<file path="config.mk">
export PLATFORM = ihp-sg13g2
export DESIGN_NAME = instr_fetch
export DESIGN_NICKNAME = d
export VERILOG_FILES = /design/src/rtl/mips_pkg.sv /design/src/rtl/fetch_fifo.sv /design/src/rtl/instr_fetch.sv
export SDC_FILE = /design/constraint.sdc
export NUM_CORES = 1
export LEC_CHECK = 0
export BUFFER_PORTS_ARGS = -buffer_cell sg13g2_buf_4
export CORE_AREA = 20 20 225 177
export DETAILED_ROUTE_END_ITERATION = 7
export DIE_AREA = 0 0 245 197
export HOLD_SLACK_MARGIN = 0.05
export PLACE_DENSITY = 0.84
export REMOVE_ABC_BUFFERS = 1
export SYNTH_ARGS = -nofsm -noshare
export SYNTH_HDL_FRONTEND = slang
export SYNTH_SLANG_ARGS = --single-unit
</file>
<file path="constraint.sdc">
create_clock -name clk -period 3.2 [get_ports clk]
set_input_delay 0.16 -clock clk [delete_from_list [all_inputs] [get_ports clk]]
set_output_delay 0.16 -clock clk [all_outputs]
set_load 0.02 [all_outputs]
</file>
<file path="src/rtl/mips_pkg.sv">
// Shared types and constants for the MIPS fetch path.
// Holds the fetch FSM state encoding, the buffered-entry layout and a PC alignment helper.
package mips_pkg;

  localparam int          INSTR_W          = 32;
  localparam logic [31:0] RESET_PC_DEFAULT = 32'h0000_0000;
  localparam logic [31:0] PC_STEP          = 32'd4;

  typedef enum logic {
    RUN   = 1'b0,
    FLUSH = 1'b1
  } fetch_state_e;

  typedef struct packed {
    logic [INSTR_W-1:0] pc;
    logic [INSTR_W-1:0] instr;
  } fetch_entry_t;

  // Fetch addresses are always word aligned; the low two bits are simply discarded.
  function automatic logic [INSTR_W-1:0] alignPc(input logic [INSTR_W-1:0] rawPc);
    return {rawPc[INSTR_W-1:2], 2'b00};
  endfunction

endpackage

</file>
<file path="src/rtl/fetch_fifo.sv">
// Prefetch buffer of {pc, instruction} entries between instruction memory and decode.
// Supports push and pop in the same cycle, including when full; flush empties it in one cycle.
module fetch_fifo
  import mips_pkg::*;
#(
  parameter  int DEPTH = 2,
  localparam int AW    = (DEPTH > 1) ? $clog2(DEPTH) : 1,
  localparam int CW    = $clog2(DEPTH + 1)
) (
  input  logic         clk,
  input  logic         rst,
  input  logic         i_push,
  input  fetch_entry_t i_pushEntry,
  input  logic         i_pop,
  input  logic         i_flush,
  output logic         o_valid,
  output fetch_entry_t o_head,
  output logic [CW-1:0] o_count
);

  fetch_entry_t        r_mem [DEPTH];
  logic [AW-1:0]       r_rdPtr;
  logic [AW-1:0]       r_wrPtr;
  logic [CW-1:0]       r_count;
  logic                w_doPop;

  assign w_doPop = i_pop && (r_count != '0);

  // Storage is cleared on reset so the head reads as zero while the block is held in reset.
  always_ff @(posedge clk or posedge rst) begin
    if (rst) begin
      for (int i = 0; i < DEPTH; i++) begin
        r_mem[i] <= '0;
      end
      r_rdPtr <= '0;
      r_wrPtr <= '0;
      r_count <= '0;
    end else if (i_flush) begin
      r_rdPtr <= '0;
      r_wrPtr <= '0;
      r_count <= '0;
    end else begin
      if (i_push) begin
        r_mem[r_wrPtr] <= i_pushEntry;
        r_wrPtr        <= r_wrPtr + AW'(1);
      end
      if (w_doPop) begin
        r_rdPtr <= r_rdPtr + AW'(1);
      end
      r_count <= r_count + CW'(i_push) - CW'(w_doPop);
    end
  end

  assign o_valid = (r_count != '0);
  assign o_head  = r_mem[r_rdPtr];
  assign o_count = r_count;

endmodule

</file>
<file path="src/rtl/instr_fetch.sv">
// Fetch stage: PC, credit-limited imem requests, response buffering and redirect flush.
// Requests in flight at a redirect are counted as stale and their responses discarded.
module instr_fetch
  import mips_pkg::*;
#(
  parameter logic [31:0] RESET_PC = RESET_PC_DEFAULT,
  parameter int          DEPTH    = 2
) (
  input  logic        clk,
  input  logic        rst,
  output logic        imem_req_valid,
  input  logic        imem_req_ready,
  output logic [31:0] imem_req_addr,
  input  logic        imem_rsp_valid,
  input  logic [31:0] imem_rsp_data,
  output logic        instr_valid,
  input  logic        instr_ready,
  output logic [31:0] instruction,
  output logic [31:0] instr_pc,
  input  logic        redirect_valid,
  input  logic [31:0] redirect_pc
);

  localparam int CW = $clog2(DEPTH + 1);

  fetch_state_e  r_state;
  logic [31:0]   r_pc;
  logic [CW-1:0] r_outstanding;
  logic [CW-1:0] r_stale;

  logic [CW-1:0] w_fifoCount;
  logic          w_fifoValid;
  fetch_entry_t  w_head;
  fetch_entry_t  w_pushEntry;
  logic [CW:0]   w_inFlight;
  logic          w_credit;
  logic          w_accept;
  logic          w_rsp;
  logic          w_push;
  logic          w_pop;
  logic [CW-1:0] w_outNext;
  logic [CW-1:0] w_staleAfterRsp;
  logic [31:0]   w_rspPc;

  // Credits come from registered occupancy only, so a pop this cycle frees room next cycle.
  assign w_inFlight = {1'b0, w_fifoCount} + {1'b0, r_outstanding};
  assign w_credit   = (w_inFlight < (CW+1)'(DEPTH));

  assign imem_req_valid = ~rst & (r_state == RUN) & w_credit;
  assign imem_req_addr  = r_pc;

  assign w_accept  = imem_req_valid & imem_req_ready;
  assign w_rsp     = imem_rsp_valid & (r_outstanding != '0);
  assign w_outNext = r_outstanding + CW'(w_accept) - CW'(w_rsp);

  assign w_staleAfterRsp = (w_rsp && (r_stale != '0)) ? (r_stale - CW'(1)) : r_stale;

  // In RUN every outstanding request was issued sequentially, so the oldest is pc - 4*outstanding.
  assign w_rspPc = r_pc - (32'(r_outstanding) << 2);

  assign w_push = w_rsp & (r_stale == '0) & (r_state == RUN) & ~redirect_valid;
  assign w_pop  = instr_valid & instr_ready & ~redirect_valid;

  assign w_pushEntry.pc    = w_rspPc;
  assign w_pushEntry.instr = imem_rsp_data;

  always_ff @(posedge clk or posedge rst) begin
    if (rst) begin
      r_state       <= RUN;
      r_pc          <= RESET_PC;
      r_outstanding <= '0;
      r_stale       <= '0;
    end else begin
      r_outstanding <= w_outNext;
      if (redirect_valid) begin
        r_pc <= alignPc(redirect_pc);
        if (r_state == FLUSH) begin
          r_stale <= w_staleAfterRsp;
          r_state <= (w_staleAfterRsp != '0) ? FLUSH : RUN;
        end else begin
          // Everything still in flight after this edge, including a same-cycle accept, is stale.
          r_stale <= w_outNext;
          r_state <= (w_outNext != '0) ? FLUSH : RUN;
        end
      end else begin
        if (w_accept) begin
          r_pc <= r_pc + PC_STEP;
        end
        r_stale <= w_staleAfterRsp;
        if ((r_state == FLUSH) && (w_staleAfterRsp == '0)) begin
          r_state <= RUN;
        end
      end
    end
  end

  fetch_fifo #(
    .DEPTH(DEPTH)
  ) u_fifo (
    .clk        (clk),
    .rst        (rst),
    .i_push     (w_push),
    .i_pushEntry(w_pushEntry),
    .i_pop      (w_pop),
    .i_flush    (redirect_valid),
    .o_valid    (w_fifoValid),
    .o_head     (w_head),
    .o_count    (w_fifoCount)
  );

  assign instr_valid = w_fifoValid;
  assign instruction = w_head.instr;
  assign instr_pc    = w_head.pc;

endmodule

</file>
Yosys cells after proc, flatten, opt, wreduce, memory -nomap -nowiden
Cells that the tools add are included.
Storage, ports and cells
  flip-flop bits (word level): 169
  word-level logic and storage cells: 76
Cells by class
  $add $sub $neg: 10
  magnitude comparators: 4
  muxes and demuxes: 21
  bitwise logic cells: 14
  reduce and logical (&&, ||, !) cells: 16
Operators by type and width (count)
  two-way mux 64 bit: 4
  bitwise mux 128 bit: 1
  demux 64 bit (select 1 bit): 1
  two-way mux 32 bit: 2
  adder 32 x 3 -> 32 bit (second input constant): 1
  subtractor 32 x 4 -> 32 bit: 1
  nonzero test 2 bit: 9
  bitwise AND 1 bit: 9
  two-way mux 1 bit: 9
  two-way mux 2 bit: 4
  adder 2 x 1 -> 2 bit: 2
  greater-or-equal comparator 2 bit (second input constant): 2
  logical AND 1 bit: 4
  zero test 2 bit: 2
  NOT 1 -> 2 bit: 2
  subtractor 2 x 1 -> 2 bit: 2
  adder 2 x 2 -> 3 bit: 1
  less-than comparator 3 x 2 -> 1 bit (second input constant): 1
  NOT 1 bit: 3
  adder 1 bit (second input constant): 2
  less-than comparator 2 x 1 -> 1 bit (second input constant): 1
  AND reduction 2 bit: 1
  subtractor 2 x 1 -> 2 bit (second input constant): 1

Depth between registers and ports, before layout
Gate-level depths: netlist (run 1).
  word-level depth: 10
  gate-level depth with buffers: 9
  mapped depth without buffers: 5

Modules after synthesis
Synthesis (run 1) repeated with hierarchy kept, for this count alone.
Unflattened totals
  cells, all modules: 686
  area total of the unflattened synthesis: 15611.1 um2
By module, submodules not included
  fetch_fifo: instances 1, cells each 365, area each 10804.8 um2, sequential area each 6466.5 um2
  instr_fetch: instances 1, cells each 321, area each 4806.3 um2, sequential area each 1714.6 um2

Worst setup path after synthesis (run 1)
No wires, ideal clock.
  kind: reg-to-reg
  from: reg r_pc[5] (netlist: imem_req_addr[5])
  to: reg r_pc[23] (netlist: imem_req_addr[23])
  arrival: 1.268 ns
  data required time: 3.074 ns
  setup slack: 1.805 ns
  cell stages (with the launch flop): 9
  path through: dfrbpq_1 -> buf_2 -> and4_1 -> buf_1 -> nand4_1 -> buf_1 -> nor4_1 -> xnor2_1 -> o21ai_1
On the way
  word-level cells in the longest chain between the ends: 3
Ends and longest elaborated chain
  from (decl): RTL line instr_fetch.sv:27  | logic [31:0] r_pc;
  from (signal assigned): RTL line instr_fetch.sv:76  | r_pc <= alignPc(redirect_pc);
  from (signal assigned): RTL line instr_fetch.sv:87  | r_pc <= r_pc + PC_STEP;
  adder 32 x 3 -> 32 bit: RTL line instr_fetch.sv:87
  two-way mux 32 bit: RTL line instr_fetch.sv:86  | if (w_accept) begin
  two-way mux 32 bit: RTL line instr_fetch.sv:75  | if (redirect_valid) begin
No other way between the ends. The select of a mux whose other input is x is not followed.
A chain may end at the register's enable or synchronous reset.

Worst setup path in the final report (run 1)
  from: reg u_fifo.r_rdPtr
  to: out instruction[27]
On the way
  word-level cells in the longest chain between the ends: 4
Ends and longest elaborated chain
  from (decl): RTL line fetch_fifo.sv:22  | logic [AW-1:0] r_rdPtr;
  from (signal assigned): RTL line fetch_fifo.sv:48  | r_rdPtr <= r_rdPtr + AW'(1);
  NOT 1 -> 2 bit (implied by the code): RTL line fetch_fifo.sv:55  | assign o_head = r_mem[r_rdPtr];
  two-way mux 64 bit (implied by the code) (3 in series): RTL line fetch_fifo.sv:55
  to (decl): RTL line instr_fetch.sv:18  | output logic [31:0] instruction,
No other way between the ends. The select of a mux whose other input is x is not followed.

==> run_results.csv, run 1 <==
group,metric,value,unit
critical_path,reg2regPathDepth,6,
floorplan,die_y,197,um
drt,wl_per_cell,30.2,um
power,p_per_area,407,nW/um2
cells_and_area,area_growth,31.2,%
run_status,status,"finished with violations",
place,port-buffer-count,161,
timing,hold_violations,0,
drt,via_per_inst,6.16,
timing,tightest_slew,0.460,ns
drt,drt-total-wl,34.1,mm
timing,finalSetupViolCount,0,
global_route,track_usage,0.0935,
synthesis,synth.distinct_cells,35,
critical_path,cp.depth,5,
clocking,cts_resized,0,
critical_path,crit_start,"u_fifo.r_rdPtr$_DFFE_PP0P_",
critical_path,cp-start-kind,"flip-flop",
synthesis,synth_common_cells,"dfrbpq_1, mux2_1, nand2_1, o21ai_1, buf_1",
drt,first_iter_violations,426,
synthesis,avgSynthCellArea,18.6,um2
floorplan,rows,40,
synthesis,netlist.area_leader.share,0.512,
floorplan,start_util,0.504,
place,hpwlAfterDp,25.7,mm
clocking,hold_buffers,65,
timing,maxSlewViolCount,0,
synthesis,ys_ff_latch,163,
timing,setup_tns,0,ns
place,post-place-ws,1.38,ns
synthesis,synth_top_cell_by_area,"dfrbpq_1",
drt,route.vias.total,6968,
drt,route.metal3.wl,15.6,mm
place,gp_congestion,0.562,
clocking,clock_sinks,163,
critical_path,cp.arrival,1.74,ns
critical_path,critPathSlowestCell,"dfrbpq_1",
global_route,first_global_vias,7360,
timing,slew_headroom,0.817,
drt,wl_metal4,816,um
timing,fin_ws,1.30,ns
power,p_switching,0.00196,W
synthesis,ys_seq_area_frac,0.512,
cells_and_area,n_antenna_cell,0,
clocking,clk_pin_slew,0.02,ns
floorplan,n_tap_cell,0,
min_path,hold_class,"in -> reg",
global_route,antenna_found_initial,0,
critical_path,max_stage_delay,0.32,ns
timing,fmax,526,MHz
critical_path,path_cells,"buf_1 -> buf_1 -> buf_1 -> mux2_1 -> buf_4",
clocking,clock_path_buffers,3,
power,switching_share,0.235,
critical_path,cp.buffers_inverters,4,
clocking,htreeDepth,5,
run,cap_violations,0,
power,ir_drop,6890,uV
critical_path,crit_required,3.04,ns
clocking,clkLatencyLatePin,0.37,ns
clocking,root_buffer,"buf_8",
global_route,grt_max_degree,17,
global_route,overflow,0,
critical_path,crit_fanout,7,
critical_path,crit-reg2reg-launch,"r_outstanding[1]$_DFF_PP0_",
critical_path,crit_end,"instruction[27]",
clocking,cts_setup_buffers,0,
drt,drc,0,
power,p_int,0.00636,W
timing,fin_crit_sh,0.594,
power,p_leak,838,nW
clocking,cts_buffers,49,
critical_path,ff2ff_setup_slack,1.36,ns
drt,drt_pass1_iterations,4,
drt,route.antenna.remaining_nets,0,
cells_and_area,fill_cells,1395,
synthesis,yosys_warnings,1,
critical_path,rr_endpoint,"u_fifo.r_mem[84]$_DFFE_PP0P_",
clocking,cts_tree,"built",
critical_path,crit_path_frequent_cell,"buf_1",
synthesis,synthTopCellsByArea,"dfrbpq_1, mux2_1, o21ai_1",
cells_and_area,drive_gt1_frac,0.195,
min_path,hp-start,"imem_req_ready",
timing,min_period,1.90,ns
floorplan,die_x,245,um
synthesis,synth_most_common_cell,"dfrbpq_1",
timing,drv_fanout,1,
synthesis,synth_flop_cell,"dfrbpq_1",
synthesis,netlist_area,15600,um2
power,p_clk_frac,0.258,
cells_and_area,num-nets-final,1201,
power,p_comb_frac,0.257,
floorplan,ioPinCount,168,
run_status,violations,"max-fanout violations",
floorplan,die_area,48300,um2
synthesis,synthCells,840,
floorplan,coreArea,30900,um2
timing,rsz0062_at_grt,"false",
critical_path,crit_path_end_kind,"primary output",
timing,finClkSkew,0.00544,ns
critical_path,crit_family,"buffers and inverters",
drt,wl_metal2,17.7,mm
critical_path,crit_type,"reg -> out",
power,seqPwrFrac,0.484,
global_route,grt_pass1_wl,52.5,mm
==> worst min path at each step <==
stage                                                to  slack (ns)  depth (start not counted)
after global placement    u_fifo.r_mem[112]$_DFFE_PP0P_        0.27                          2
final                      imem_req_addr[3]$_DFFE_PP0P_        0.08                          4
after CTS                    r_outstanding[1]$_DFF_PP0_        0.06                          4
after detailed placement   u_fifo.r_mem[50]$_DFFE_PP0P_        0.28                          2
after global routing         r_outstanding[1]$_DFF_PP0_        0.07                          4
after floorplan              u_fifo.r_wrPtr$_DFFE_PP0P_        0.21                          1
==> power groups by stage <==
stage          registers, W  logic, W  clock network, W
4_1_cts             0.00403   0.00215           0.00216
3_3_place_gp        0.00402   0.00204                 0
6_report            0.00403   0.00214           0.00215
5_1_grt             0.00409   0.00231           0.00226
3_5_place_dp        0.00404   0.00208                 0
2_1_floorplan       0.00402   0.00120                 0
==> routing by layer <==
metal,vias up,part of all wire,GRT usage
Metal1,3617,-,-
Metal2,3178,0.52,0.223
Metal3,169,0.46,0.157
Metal4,4,0.024,0.00200
Metal5,-,0.0010,0
==> worst register-to-register path, delay by kind of cell, from the launching register on <==
kind	cells	stage delay, ns
buffers and inverters	3	0.67
AO/OA/AOI/OAI	1	0.36
AND/OR/NAND/NOR	1	0.26
flip-flops	1	0.24
multiplexers	1	0.20
==> per-stage QoR <==
stage / instances / hold slack [ns] / total power [W] / util / area, um2
4_1_cts: 1132 / 0.0643 / 0.00833 / 0.662 / 20500
5_1_grt: 1132 / 0.0708 / 0.00865 / 0.662 / 20500
3_3_place_gp: 1015 / 0.272 / 0.00606 / 0.578 / 17900
6_report: 1132 / 0.0803 / 0.00832 / 0.662 / 20500
3_5_place_dp: 1015 / 0.276 / 0.00612 / 0.578 / 17900
2_1_floorplan: 755 / 0.213 / 0.00522 / - / 14800
==> cell families after synthesis <==
group | Yosys count | share of synthesized area
buffers and inverters | 109 | 0.0586
xor gates and xnor gates | 56 | 0.0521
AOI/OAI and AO/OA | 106 | 0.0637
other | 1 | 0.000465
and+or+nand+nor | 274 | 0.161
muxes | 131 | 0.152
DFF | 163 | 0.512
==> registers in the layout, indices dropped and copies added (netlist names) <==
signal          cells
imem_req_addr      30
r_stale             2
r_state             1
u_fifo.r_mem      124
u_fifo.r_rdPtr      1
u_fifo.r_wrPtr      1
u_fifo.o_count      2
r_outstanding       2
==> area by class of cell <==
class,instances,area (um2),share of cell area
Clock inverter,3,16.3,0.000798
Clock buffer,49,1500,0.0735
Tie cell,4,29.0,0.00142
Sequential cell,163,7990,0.390
Inverter,21,114,0.00559
Timing Repair Buffer,325,4120,0.201
Multi-Input combinational cell,567,6690,0.327
==> placed cells by master (no fill, tap or decap), drive strengths merged, types with 7 or more instances in the layout <==
master,instances
nand2,106
nor4,30
inv,24
nand3,25
dlygate4sd3,65
buf,309
nand4,16
or4,7
nor2,22
and2,9
nor3,29
mux2,131
xnor2,51
dfrbpq,163
o21ai,95
Power figures use the tool's default switching activity.
==> run 2: changes to the inputs <==
--- a/config.mk
+++ b/config.mk
@@ -5,12 +5,13 @@
 export SDC_FILE = /design/constraint.sdc
 export NUM_CORES = 1
 export LEC_CHECK = 0
+export ABC_AREA = 1
 export BUFFER_PORTS_ARGS = -buffer_cell sg13g2_buf_4
-export CORE_AREA = 20 20 225 177
+export CORE_AREA = 20 20 219 173
 export DETAILED_ROUTE_END_ITERATION = 7
-export DIE_AREA = 0 0 245 197
+export DIE_AREA = 0 0 239 193
 export HOLD_SLACK_MARGIN = 0.05
-export PLACE_DENSITY = 0.84
+export PLACE_DENSITY = 0.81
 export REMOVE_ABC_BUFFERS = 1
 export SYNTH_ARGS = -nofsm -noshare
 export SYNTH_HDL_FRONTEND = slang
==> constraint.sdc (replaced) <==
create_clock -name clk -period 2 [get_ports clk]
set_input_delay 0.1 -clock clk [delete_from_list [all_inputs] [get_ports clk]]
set_output_delay 0.1 -clock clk [all_outputs]
set_load 0.02 [all_outputs]
==> run 2 against run 1 <==
Flip-flop and latch count stayed put. Die area is 4.4% lower. Sequential power rose by 55%. Final cell count grew 14%. Power rose by 59%. Clock skew up 0.012 ns. Register-to-register slack got worse by 1.6 ns. The run ends with max-fanout violations, negative setup slack unresolved. Largest power group unchanged. Global-route usage up 0.50 points. Sequential share of layout area shrank 0.40 points. Utilization rose by 4.4 points. Synthesized cell count up 5.0%.
==> run_results.csv, run 2 <==
group,metric,value,unit
floorplan,ioPinCount,168,
synthesis,synth.distinct_cells,27,
cells_and_area,fill_cells,1283,
timing,hold_violations,0,
floorplan,start_util,0.500,
global_route,grt_pass1_wl,53.1,mm
drt,first_iter_violations,433,
clocking,cts_tree,"built",
critical_path,cp.arrival,2.47,ns
cells_and_area,layout_common_cells,"nand2_1, dfrbpq_1, buf_4, buf_1, o21ai_1",
cells_and_area,drive_gt1_frac,0.205,
drt,route.vias.total,7327,
critical_path,crit_type,"reg -> reg",
power,p_switching,0.00328,W
critical_path,crit_required,2.26,ns
drt,drt_pass1_iterations,4,
timing,fin_crit_sh,1.11,
floorplan,coreArea,29300,um2
timing,min_period,2.22,ns
clocking,clk_pin_slew,0.03,ns
timing,fin_ws,-0.218,ns
place,post-place-ws,-0.291,ns
clocking,clock_sinks,163,
cells_and_area,layout.cells.non_filler,1294,
synthesis,synth_most_common_cell,"nand2_1",
floorplan,die_y,193,um
cells_and_area,multi_input_area,5750,um2
timing,maxSlewViolCount,0,
power,p_clk_frac,0.261,
synthesis,netlist.area_leader.share,0.545,
timing,finalSetupViolCount,38,
timing,fin_hold_ws,0.0790,ns
timing,drv_fanout,1,
critical_path,crit_path_end_kind,"flip-flop",
synthesis,ys_seq_area_frac,0.545,
power,p_leak,728,nW
synthesis,synth_common_cells,"nand2_1, dfrbpq_1, o21ai_1, inv_1, mux2_1",
power,p_int,0.00996,W
drt,via_per_inst,5.66,
cells_and_area,regMostFlops,"u_fifo.r_mem",
drt,route.antenna.remaining_nets,0,
floorplan,n_tap_cell,0,
timing,tightest_slew,0.343,ns
power,switching_share,0.248,
power,p_comb_frac,0.267,
cells_and_area,n_antenna_cell,0,
timing,rsz0062_at_grt,"true",
synthesis,synth_flop_cell,"dfrbpq_1",
clocking,clkLatencyLatePin,0.38,ns
min_path,hold_class,"in -> reg",
timing,setup_tns,-3.94,ns
power,ir_drop,8570,uV
synthesis,ys_ff_latch,163,
critical_path,crit_fanout,5,
floorplan,die_area,46100,um2
cells_and_area,num-nets-final,1363,
timing,fmax,451,MHz
cells_and_area,regArea,7990,um2
floorplan,rows,39,
floorplan,die_x,239,um
clocking,clock_path_buffers,3,
timing,slew_headroom,0.863,
power,seqPwrFrac,0.472,
synthesis,netlist_area,14700,um2
synthesis,synth_top_cell_by_area,"dfrbpq_1",
synthesis,yosys_warnings,1,
place,placedCellCount,1153,
global_route,overflow,0,
place,port-buffer-count,161,
run_status,status,"finished with violations",
timing,finClkSkew,0.0178,ns
run,cap_violations,0,
clocking,htreeDepth,5,
critical_path,cp-start-kind,"flip-flop",
global_route,track_usage,0.0985,
clocking,root_buffer,"buf_8",
synthesis,synthCells,882,
global_route,first_global_vias,7673,
global_route,grt_max_degree,17,
place,gp_congestion,0.549,
power,p_per_area,640,nW/um2
synthesis,synthTopCellsByArea,"dfrbpq_1, o21ai_1, mux2_1",
synthesis,avgSynthCellArea,16.6,um2
cells_and_area,area_growth,41.1,%
drt,drt-total-wl,34.1,mm
global_route,antenna_found_initial,0,
drt,drc,0,
cells_and_area,largest_register_ffs,124,
clocking,cts_buffers,49,
drt,wl_per_cell,26.3,um
run_status,violations,"max-fanout violations, negative setup slack",
place,hpwlAfterDp,25.1,mm
-- run 2: changes by cell type in the layout (fill, tap and decap cells not counted), moves of 24 or more --
cell,change
inv_1,+79
nor4_1,-24
buf_1,+61
nand2_1,+55
a22oi_1,+24
mux2_1,-63
o21ai_1,+58
-- run 2: power groups by stage --
stage,clock network [W],logic (W),registers (W)
after floorplan,0,0.00178,0.00633
after global placement,0,0.00333,0.00624
after detailed placement,0,0.00339,0.00627
after CTS,0.00348,0.00355,0.00624
after global routing,0.00364,0.00387,0.00632
final,0.00346,0.00354,0.00625
-- run 2: layout make-up --
class	count	share of cell area
Multi-Input combinational cell	563	0.278
Clock inverter	3	0.000790
Sequential cell	163	0.386
Tie cell	4	0.00140
Clock buffer	49	0.0727
Timing Repair Buffer	409	0.233
Inverter	103	0.0274
-- run 2: worst paths after layout --
kind / endpoint / slack [ns] / from / cells past startpoint
worst max register to register: imem_req_addr[28]$_DFFE_PP0P_ / -0.22 / imem_req_addr[2]$_DFFE_PP0P_ / 17
worst min-delay path: imem_req_addr[30]$_DFFE_PP0P_ / 0.08 / redirect_valid / 4
max in group asynchronous: u_fifo.r_mem[65]$_DFFE_PP0P_ / 0.94 / rst / 7
worst max-delay path: imem_req_addr[28]$_DFFE_PP0P_ / -0.22 / imem_req_addr[2]$_DFFE_PP0P_ / 17
worst min register to register: u_fifo.r_mem[108]$_DFFE_PP0P_ / 0.30 / u_fifo.r_mem[108]$_DFFE_PP0P_ / 2
min in group asynchronous: u_fifo.r_mem[92]$_DFFE_PP0P_ / 0.23 / rst / 3
-- run 2: worst max-delay path: stages (launching register included) --
cell and delay [ns]:
dfrbpq_2 0.20, buf_8 0.08, nand3_1 0.11, nor3_2 0.12, nand4_1 0.11, buf_2 0.11
nor3_2 0.08, nand4_1 0.18, nor3_2 0.12, nand4_1 0.18, nor3_2 0.15, nand4_1 0.18
nor3_2 0.13, buf_8 0.11, nand2_2 0.07, a21oi_2 0.08, o21ai_1 0.06, nand2_1 0.03
-- run 2: routing by layer --
metal | wire (um) | vias to the layer above | global-route usage
Metal5 | 0 | - | 0
Metal4 | 843 | 0 | 0
Metal3 | 15500 | 127 | 0.160
Metal2 | 17800 | 3337 | 0.244
Metal1 | - | 3863 | -
-- run 2: timing repair --
item	4_1_cts	5_1_grt
gates resized for setup	22	7
setup buffers	36	9
hold endpoints to repair	96	0
setup endpoints to repair	40	55
pin swaps	4	7
hold buffers	64	0
-- run 2: logic make-up after synthesis --
group / synth area share
buf+inv: 0.0680
compound gates: 0.123
flops: 0.545
xor+xnor: 0.0317
mux: 0.0842
simple gates: 0.147
other cells: 0.000495
-- run 2: through the flow --
step | utilization | area [um2] | total power, W
4_1_cts | 0.708 | 20700 | 0.0133
5_1_grt | 0.706 | 20700 | 0.0138
3_3_place_gp | 0.608 | 17800 | 0.00956
3_5_place_dp | 0.608 | 17800 | 0.00966
2_1_floorplan | - | 14200 | 0.00811
6_report | 0.706 | 20700 | 0.0132
